File: src/rtl/mac_pe_acc.sv
// Multi-term multiply-accumulate PE with systolic a/b/c forwarding
// and a saturated result qualified by a one-cycle done pulse.
module mac_pe_acc #(
  parameter int A_W   = 4,
  parameter int B_W   = 4,
  parameter int C_W   = 8,
  parameter int K_LEN = 1,
  parameter int RES_W = 9
) (
  input  logic             clock,
  input  logic             reset,
  input  logic             start,
  input  logic             valid_in,
  input  logic [A_W-1:0]   a,
  input  logic [B_W-1:0]   b,
  input  logic [C_W-1:0]   c,
  output logic [A_W-1:0]   a_out,
  output logic [B_W-1:0]   b_out,
  output logic [C_W-1:0]   c_out,
  output logic             valid_out,
  output logic [RES_W-1:0] result,
  output logic             sat,
  output logic             busy,
  output logic             done
);

  localparam int P_W   = A_W + B_W + $clog2(K_LEN);
  localparam int ACC_W = ((C_W > P_W) ? C_W : P_W) + 1;
  localparam int CNT_W = $clog2(K_LEN + 1);

  typedef enum logic {IDLE, ACC} state_t;

  state_t           state;
  logic [ACC_W-1:0] acc;
  logic [ACC_W-1:0] acc_nxt;
  logic [ACC_W-1:0] prod;
  logic [CNT_W-1:0] cnt;
  logic [CNT_W-1:0] cnt_nxt;
  logic             take;
  logic             beat;
  logic             fin;
  logic [RES_W-1:0] res_nxt;
  logic             sat_nxt;

  always_comb begin
    take    = (state == IDLE) && start;
    beat    = valid_in && (take || (state == ACC));
    prod    = ACC_W'(a) * ACC_W'(b);
    acc_nxt = (take ? ACC_W'(c) : acc)
            + (beat ? prod : '0);
    cnt_nxt = (take ? '0 : cnt) + CNT_W'(beat);
    fin     = beat && (cnt_nxt == CNT_W'(K_LEN));
  end

  // Clamp only exists when the result is narrower than the accumulator.
  generate
    if (RES_W >= ACC_W) begin : g_wide
      always_comb begin
        res_nxt = RES_W'(acc_nxt);
        sat_nxt = 1'b0;
      end
    end else begin : g_clamp
      always_comb begin
        sat_nxt = |acc_nxt[ACC_W-1:RES_W];
        res_nxt = sat_nxt ? '1 : acc_nxt[RES_W-1:0];
      end
    end
  endgenerate

  always_ff @(posedge clock or negedge reset) begin
    if (!reset) begin
      state     <= IDLE;
      acc       <= '0;
      cnt       <= '0;
      a_out     <= '0;
      b_out     <= '0;
      c_out     <= '0;
      valid_out <= 1'b0;
      result    <= '0;
      sat       <= 1'b0;
      busy      <= 1'b0;
      done      <= 1'b0;
    end else begin
      a_out     <= a;
      b_out     <= b;
      valid_out <= valid_in;
      done      <= 1'b0;
      if (take || (state == ACC)) begin
        acc <= acc_nxt;
        cnt <= cnt_nxt;
      end
      if (take) c_out <= c;
      if (fin) begin
        result <= res_nxt;
        sat    <= sat_nxt;
        done   <= 1'b1;
        state  <= IDLE;
        busy   <= 1'b0;
      end else if (take) begin
        state <= ACC;
        busy  <= 1'b1;
      end
    end
  end

endmodule

File: config.mk
export PLATFORM = asap7
export DESIGN_NAME = mac_pe_acc
export DESIGN_NICKNAME = d
export VERILOG_FILES = /design/src/rtl/mac_pe_acc.sv
export SDC_FILE = /design/constraint.sdc
export NUM_CORES = 1
export LEC_CHECK = 0
export ABC_AREA = 1
export BUFFER_PORTS_ARGS = -buffer_cell BUFx2_ASAP7_75t_R
export CAP_MARGIN = 20
export CELL_PAD_IN_SITES_DETAIL_PLACEMENT = 1
export CELL_PAD_IN_SITES_GLOBAL_PLACEMENT = 1
export CORE_MARGIN = 1
export CORE_UTILIZATION = 34
export CORNER = WC
export CTS_BUF_LIST = BUFx16f_ASAP7_75t_R
export DETAILED_ROUTE_END_ITERATION = 16
export PLACE_DENSITY_LB_ADDON = 0.25
export SKIP_CTS_REPAIR_TIMING = 1
export SLEW_MARGIN = 5
export SYNTH_ARGS = -nofsm -noshare
export SYNTH_HDL_FRONTEND = slang
export SYNTH_SLANG_ARGS = --single-unit
File: constraint.sdc
# times in ps, capacitances in fF
create_clock -name clock -period 2590 [get_ports clock]
set_input_delay 259 -clock clock [delete_from_list [all_inputs] [get_ports clock]]
set_output_delay 259 -clock clock [all_outputs]
set_load 2 [all_outputs]
[Word level (Yosys, flattened, before mapping)]
Index checks and enable logic that the tools add are counted.
Cells by class
  add/sub/neg operators: 2
  multiplexer cells: 6
  multiply operators: 1
  bitwise operators: 1
  reduce and logical (&&, ||, !) cells: 5
Operator list (count)
  adder 9 x 8 -> 9 bit: 1
  two-way mux 9 bit: 1
  multiplier 4 x 4 -> 8 bit: 1
  two-way mux 8 bit: 1
  two-way mux 1 bit: 4
  logical AND 1 bit: 3
  nonzero test 2 bit: 1
  adder 1 bit: 1
  logical OR 1 bit: 1
  NOT 1 bit: 1
Storage, ports and cells
  register bits after elaboration: 38

[Depth between registers and ports, before layout]
Gate-level depths: netlist of the first run.
  depth in word-level cells: 7
  mapped depth: 22

[Least setup slack after synthesis of the first run]
Ideal clock, no wire load.
  kind: input-to-reg
  from: input a[1]
  to: register result[8]
  data required time: 2552.5 ps
  path buffers: 1
  data arrival time: 1018.0 ps
  stages: 20
  path slack: 1534.5 ps
  cell sequence: BUFx6f NAND2x2 INVx4 AO21x1 XOR2x2 FAx1 FAx1 AND2x2 FAx1 INVx1 FAx1 INVx1 FAx1 AND2x2 INVx1 OAI21x1 AOI21x1 OAI21x1 NAND2x1 AOI21x1
Between the ends
  word-level cells in the longest chain between the ends: 3
RTL lines
  start: declaration: RTL line 14  | input logic [A_W-1:0] a,
  multiplier 4 x 4 -> 8 bit: RTL line 48  | prod = ACC_W'(a) * ACC_W'(b);
  two-way mux 8 bit: RTL line 50  | + (beat ? prod : '0);
  adder 9 x 8 -> 9 bit: RTL line 50
  end signal: assignment: RTL line 94  | result <= res_nxt;
  end: declaration: RTL line 21  | output logic [RES_W-1:0] result,
No other way between the ends.
A chain may end at the register's enable or synchronous reset.

[Final worst setup path of the first run]
Ends and elaborated chain as after synthesis.

==> qor.csv, run 1 <==
metric,value,unit
die area,161.5,sq um
Root Driver,BUFx16f,
total track usage,6.150,%
Via density,5.668,
Setup crit end kind,flop,
Worst path top cell family by delay,adder cells,
Reg power frac,30.4,%
clock share of power,21.8,%
Die Y,12.71,microns
Worst-Margin Slew,229.7,ps
XOR/XNOR Fraction of Synth Area,4.562,%
Internal,0.04702,mW
routed vias,2664,
Sw Ratio,37.03,%
RSZ-0062 raised after global routing,no,
mapped cell area,38.99,sq um
CTS HTree Levels,2,
fin. max-slew vios,0,
DRT iter0 DRCs,43,
Post-synth ARST share,100.0,%
Fin. Hold Viols,0,
ys flop type,DFFASRHQNx1,
# clock sinks,38,
share of post-route cells with drive strength above 1,23.47,%
Arrival @ worst endpoint,1146,ps
crit-path cells,BUFx2 > NAND2x1 > AND2x2 > AO21x1 > XOR2x2 > FAx1 > FAx1 > AND2x2 > FAx1 > INVx1 > FAx1 > INVx1 > FAx1 > AND2x2 > INVx1 > OAI21x1 > AOI21x1 > OAI21x1 > NAND2x1 > AOI21x1,
gr ovfl total,0,
hold slack,101.8,ps
Simple-Gate Fraction of Synth Area,20.98,%
Sum Neg Setup Slack,0,ps
PD cells,1593,mW/mm^2
largest fanout on the critical path,7,
HPWL after detailed placement,637.2,microns
adder-cell share of the synthesized area,4.525,%
"Slowest-stage cell, CP",FAx1,
Core Rows,39,
period utilization,43.49,%
Static Leak,431.0,nW
Yosys reg bits,38,
ANT cells,0,
Syn Inst Count,309,
"CTS clk-pin slew, worst paths",15,ps
crit start category,input pin,
CP Buf/Inv Count,4,
"area leader, netlist",DFFASRHQNx1,
antenna-violating nets left,0,
largest family of logic cells by synthesized area,compound AO/OA/AOI/OAI gates,
CTS tree,built,
starting density of the core,34.80,%
Core Area,112.0,sq um
NumNets Final,419,
top post-synthesis cells by area,"DFFASRHQNx1 (37%), AOI21x1 (7.8%), NOR2x1 (7.4%), AO21x1 (7.0%), INVx1 (7.0%)",
DRC,0,
port buffer count,47,
Synth-to-Final Area Change,21.35,%
critical path class,input pin to flop,
first-pass GRT wire length,1301,microns
Synth top area share,36.95,%
minimum clock period,1126,ps
Ys Warns,1,
clk_skew,3.085,ps
Synth cell types,27,
CTS max path bufs,2,
setup violators final,0,
number of detailed-route iterations in the first pass,2,
combinational share of power,47.8,%
status,finished clean,
relative slew slack,28.22,%
Synth top cells by count,"INVx1 (62), DFFASRHQNx1 (38), NOR2x1 (33)",
net switching power,0.02790,mW
Num CTS Buffers,5,
CP most frequent cell,FAx1,
Die X-Extent,12.71,microns
Avg WL per Cell,1.613,microns
final RePlAce weighted congestion,0.5371,
Ports,49,
pin count of the biggest net entering global routing,34,
most frequent cell after synthesis,INVx1,
worst min-delay path class,flop to flop,
routed wire length,758,microns
Max-Cap Viols,0,
CP peak stage delay,171,ps
Compound-Gate Fraction of Synth Area,23.04,%
VDD IR max,0.0006608,V
f_max,887.8,MHz
register area share after synthesis,36.95,%
Mean Syn Cell Area,0.1262,sq um
Critical Path RT,2610,ps
vias in the first global route,2682,
Worst-Skew Late Latency,56,ps
==> path summary, 6_finish.rpt <==
| kind | from | endpoint | slack, ps | depth (start not counted) |
|---|---|---|---|---|
| max in group asynchronous | reset | a_out[3]$_DFF_PN0_ | 2241 | 2 |
| max | a[1] | result[8]$_DFFE_PN0P_ | 1464 | 20 |
| min | c_out[5]$_DFFE_PN0P_ | c_out[5]$_DFFE_PN0P_ | 102 | 2 |
| min reg2reg | c_out[5]$_DFFE_PN0P_ | c_out[5]$_DFFE_PN0P_ | 102 | 2 |
| max reg2reg | state$_DFFE_PN0P_ | result[8]$_DFFE_PN0P_ | 1609 | 21 |
| min in group asynchronous | reset | result[3]$_DFFE_PN0P_ | 200 | 1 |
==> state kept, by name, summed over array words and instances, names as in the netlist <==
register / flops
result: 9
cnt: 1
done: 1
a_out: 4
state: 1
valid_out: 1
acc: 9
b_out: 4
c_out: 8
==> worst min-delay path, delay by kind of cell, from the launching register on <==
family	cells	cell delay [ps]
flip-flops	1	75
AO/OA/AOI/OAI	1	31
buffers and inverters	1	16
==> cells in the final DEF, fill, tap and decap left out, drive strengths merged, types with 2 or more instances in the layout <==
cell       Yosys  layout
AND3          16      16
XNOR2          2       2
TIEHI          1      38
NAND2         23      23
AOI21         26      26
INV           65      68
AND2          14      14
NOR2          34      34
BUF           10      53
XOR2           9       9
FA             8       8
OAI21         23      23
DFFASRHQN     38      38
OA21           4       4
AO21          31      31
==> metal layers <==
| layer | vias to the layer above | routed length [microns] | track usage (%) |
|---|---|---|---|
| M5 | 0 | 21 | 1.891 |
| M6 | 0 | 0 | 0 |
| M2 | 1489 | 311 | 13.91 |
| M7 | - | 0 | 0 |
| M3 | 96 | 373 | 12.37 |
| M1 | 1061 | - | - |
| M4 | 18 | 51 | 1.929 |
==> cell families after synthesis <==
family          count (synthesis)
other cells                     2
xor+xnor                       11
simple gates                   89
buf+inv                        75
flops                          38
fa+ha+maj                       9
compound gates                 85
==> area by class of cell <==
type                            count  area [sq um]
Sequential cell                    38         14.41
Multi-Input combinational cell    194         20.70
Fill cell                         742         64.71
Clock buffer                        5         1.604
Inverter                           65         2.916
Tap cell                           78         2.274
Tie cell                           39         1.706
Clock inverter                      3        0.2041
Timing Repair Buffer               48         3.499
==> through the flow <==
stage,worst slack (ps),std cells,total power [mW],utilization [%],cell area (sq um)
floorplan,1534,346,0.05252,-,40.61
global placement,1424,462,0.05923,40.62,45.50
detailed placement,1399,462,0.05952,40.62,45.50
CTS,1459,470,0.07618,42.24,47.31
global route,1414,470,0.07886,42.24,47.31
finish,1464,470,0.07535,42.24,47.31
==> power by group through the flow <==
stage               Combinational [mW]  Sequential [mW]  Clock (mW)
floorplan                       0.0299           0.0226           0
global placement                0.0361           0.0231           0
detailed placement              0.0363           0.0232           0
CTS                             0.0365           0.0230      0.0167
global route                    0.0385           0.0233      0.0171
finish                          0.0360           0.0229      0.0164
Note: power is estimated with default switching activity, not from simulation.
==> run 2: changes to the inputs <==
Clock period 2590 ps to 1000 ps, I/O delays scaled along.
==> run 2 against run 1 <==
Net effect: clock skew down 0.24 ps; total power rose to 2.6 times the previous value; non-clock buffer count up 6; setup slack worse by 1300 ps; routed wire length up 0.66%; sequential cell count unchanged; worst hold slack worse by 51 ps; cell count up 1.3%; sequential power rose to 2.6 times the previous value; core utilization up 0.39 points; die area unchanged.
==> qor.csv, run 2 (synthesized netlist as in run 1, its figures left out) <==
metric,value,unit,change
Filler Cell Count,776,,was 742
antenna-violating nets left,0,,unchanged
DRT iter0 DRCs,70,,was 43
Num CTS Buffers,5,,unchanged
NumNets Final,425,,was 419
DRC,0,,unchanged
Die Y,12.71,microns,unchanged
worst setup margin,141.9,ps,was 1464 ps
M4 Usage GRT,1.855,%,was 1.929%
critical path class,input pin to flop,,unchanged
RSZ-0062 raised after global routing,no,,unchanged
total area of sequential cells,14.41,sq um,unchanged
HPWL after detailed placement,650.2,microns,was 637.2 microns
Finished Layout Cells,476,,was 470
biggest regs,"acc: 9 flops, result: 9 flops, c_out: 8 flops",,unchanged
gr ovfl total,0,,unchanged
PD cells,4094,mW/mm^2,was 1593 mW/mm^2
# clock sinks,38,,unchanged
CTS tree,built,,unchanged
port buffer count,47,,unchanged
routed wire length,763,microns,was 758 microns
Core Area,112.0,sq um,unchanged
fin. max-slew vios,0,,unchanged
Core Rows,39,,unchanged
hold slack,50.96,ps,was 101.8 ps
Max-Cap Viols,0,,unchanged
Static Leak,437.8,nW,was 431.0 nW
Avg WL per Cell,1.603,microns,was 1.613 microns
total track usage,6.087,%,was 6.150%
minimum clock period,858.1,ps,
Critical Path RT,1020,ps,was 2610 ps
global routing usage on M2,13.59,%,was 13.91%
routed vias,2654,,"was 2,664"
Arrival @ worst endpoint,878,ps,was 1146 ps
Root Driver,BUFx16f,,unchanged
worst min-delay path class,input pin to asynchronous set/reset pin,,was flop to flop
CTS max path bufs,2,,unchanged
final instance area,47.75,sq um,was 47.31 sq um
number of detailed-route iterations in the first pass,3,,was 2
Via density,5.576,,was 5.668
setup violators final,0,,unchanged
# placed instances,468,,was 462
Worst-Margin Slew,181.7,ps,was 229.7 ps
crit start category,input pin,,unchanged
die area,161.5,sq um,unchanged
VDD IR max,0.001531,V,was 0.0006608 V
f_max,1165,MHz,
placed instance area,45.94,sq um,was 45.50 sq um
Setup crit end kind,flop,,unchanged
CTS HTree Levels,2,,unchanged
period utilization,85.81,%,
GR Util M3,12.52,%,was 12.37%
total chip power,0.1955,mW,was 0.07535 mW
Synth-to-Final Area Change,22.48,%,was 21.35%
vias in the first global route,2699,,"was 2,682"
worst slack at placement,78.24,ps,was 1399 ps
Worst-Skew Late Latency,55,ps,was 56 ps
relative slew slack,43.20,%,was 28.22%
Die X-Extent,12.71,microns,unchanged
footprint of the multi-input gates,20.70,sq um,unchanged
Fin. Hold Viols,0,,unchanged
ANT cells,0,,unchanged
starting density of the core,34.80,%,unchanged
first-pass GRT wire length,1275,microns,was 1301 microns
share of post-route cells with drive strength above 1,24.62,%,was 23.47%
"CTS clk-pin slew, worst paths",15,ps,about the same
Post-Route Utilization,42.63,%,was 42.24%
final RePlAce weighted congestion,0.5515,,was 0.5371
r2r worst-path depth,22,,was 21
GRT Max-Usage Layer,M2,,unchanged
most frequent cells in the layout,"INVx1 (62), BUFx2 (54), DFFASRHQNx1 (38), TIEHIx1 (38), NOR2x1 (33)",,"was INVx1 (62), BUFx2 (48), DFFASRHQNx1 (38), TIEHIx1 (38), NOR2x1 (33)"
pin count of the biggest net entering global routing,28,,was 34
status,finished clean,,unchanged
Ports,49,,unchanged
"most common cell after layout, fill and taps aside",INVx1,,unchanged
largest fanout on the critical path,7,,unchanged
clk_skew,2.841,ps,was 3.085 ps
Sum Neg Setup Slack,0,ps,unchanged
==> run 2: final timing paths <==
path | start | endpoint | slack [ps]
min | reset | c_out[4]$_DFFE_PN0P_ | 51
min in group clock | valid_in | valid_out$_DFF_PN0_ | 52
min reg2reg | c_out[6]$_DFFE_PN0P_ | c_out[6]$_DFFE_PN0P_ | 102
max reg2reg | state$_DFFE_PN0P_ | result[8]$_DFFE_PN0P_ | 182
max in group asynchronous | reset | a_out[0]$_DFF_PN0_ | 804
max | a[1] | result[8]$_DFFE_PN0P_ | 142
==> run 2: critical path: stages <==
cell,delay (ps)
BUFx2,41
NAND2x1,30
AND2x2,41
AO21x1,35
XOR2x2,45
FAx1,69
BUFx2,42
FAx1,81
AND2x2,43
FAx1,32
INVx1,27
FAx1,33
INVx1,27
FAx1,65
AND2x2,51
INVx1,17
OAI21x1,15
AOI21x1,19
OAI21x1,21
NAND2x1,23
AOI21x1,19
==> run 2: layout make-up <==
class	count	share of cell area, %
Multi-Input combinational cell	194	43.36
Sequential cell	38	30.17
Timing Repair Buffer	54	8.244
Inverter	65	6.107
Tap cell	78	4.763
Tie cell	39	3.573
Clock buffer	5	3.359
Clock inverter	3	0.4275
==> run 2: per-layer routing <==
metal  up-vias  wire length [microns]
M4          18                     46
M7           -                      0
M1        1074                      -
M5           0                     20
M6           0                      0
M2        1470                    316
M3          92                    380
==> run 2: power breakdown <==
group	switching (mW)	leakage, nW	internal, mW
Combinational	0.0531	309	0.0413
Clock	0.0146	38.2	0.0277
Sequential	0.00475	90.8	0.0535
Total	0.0725	438	0.123
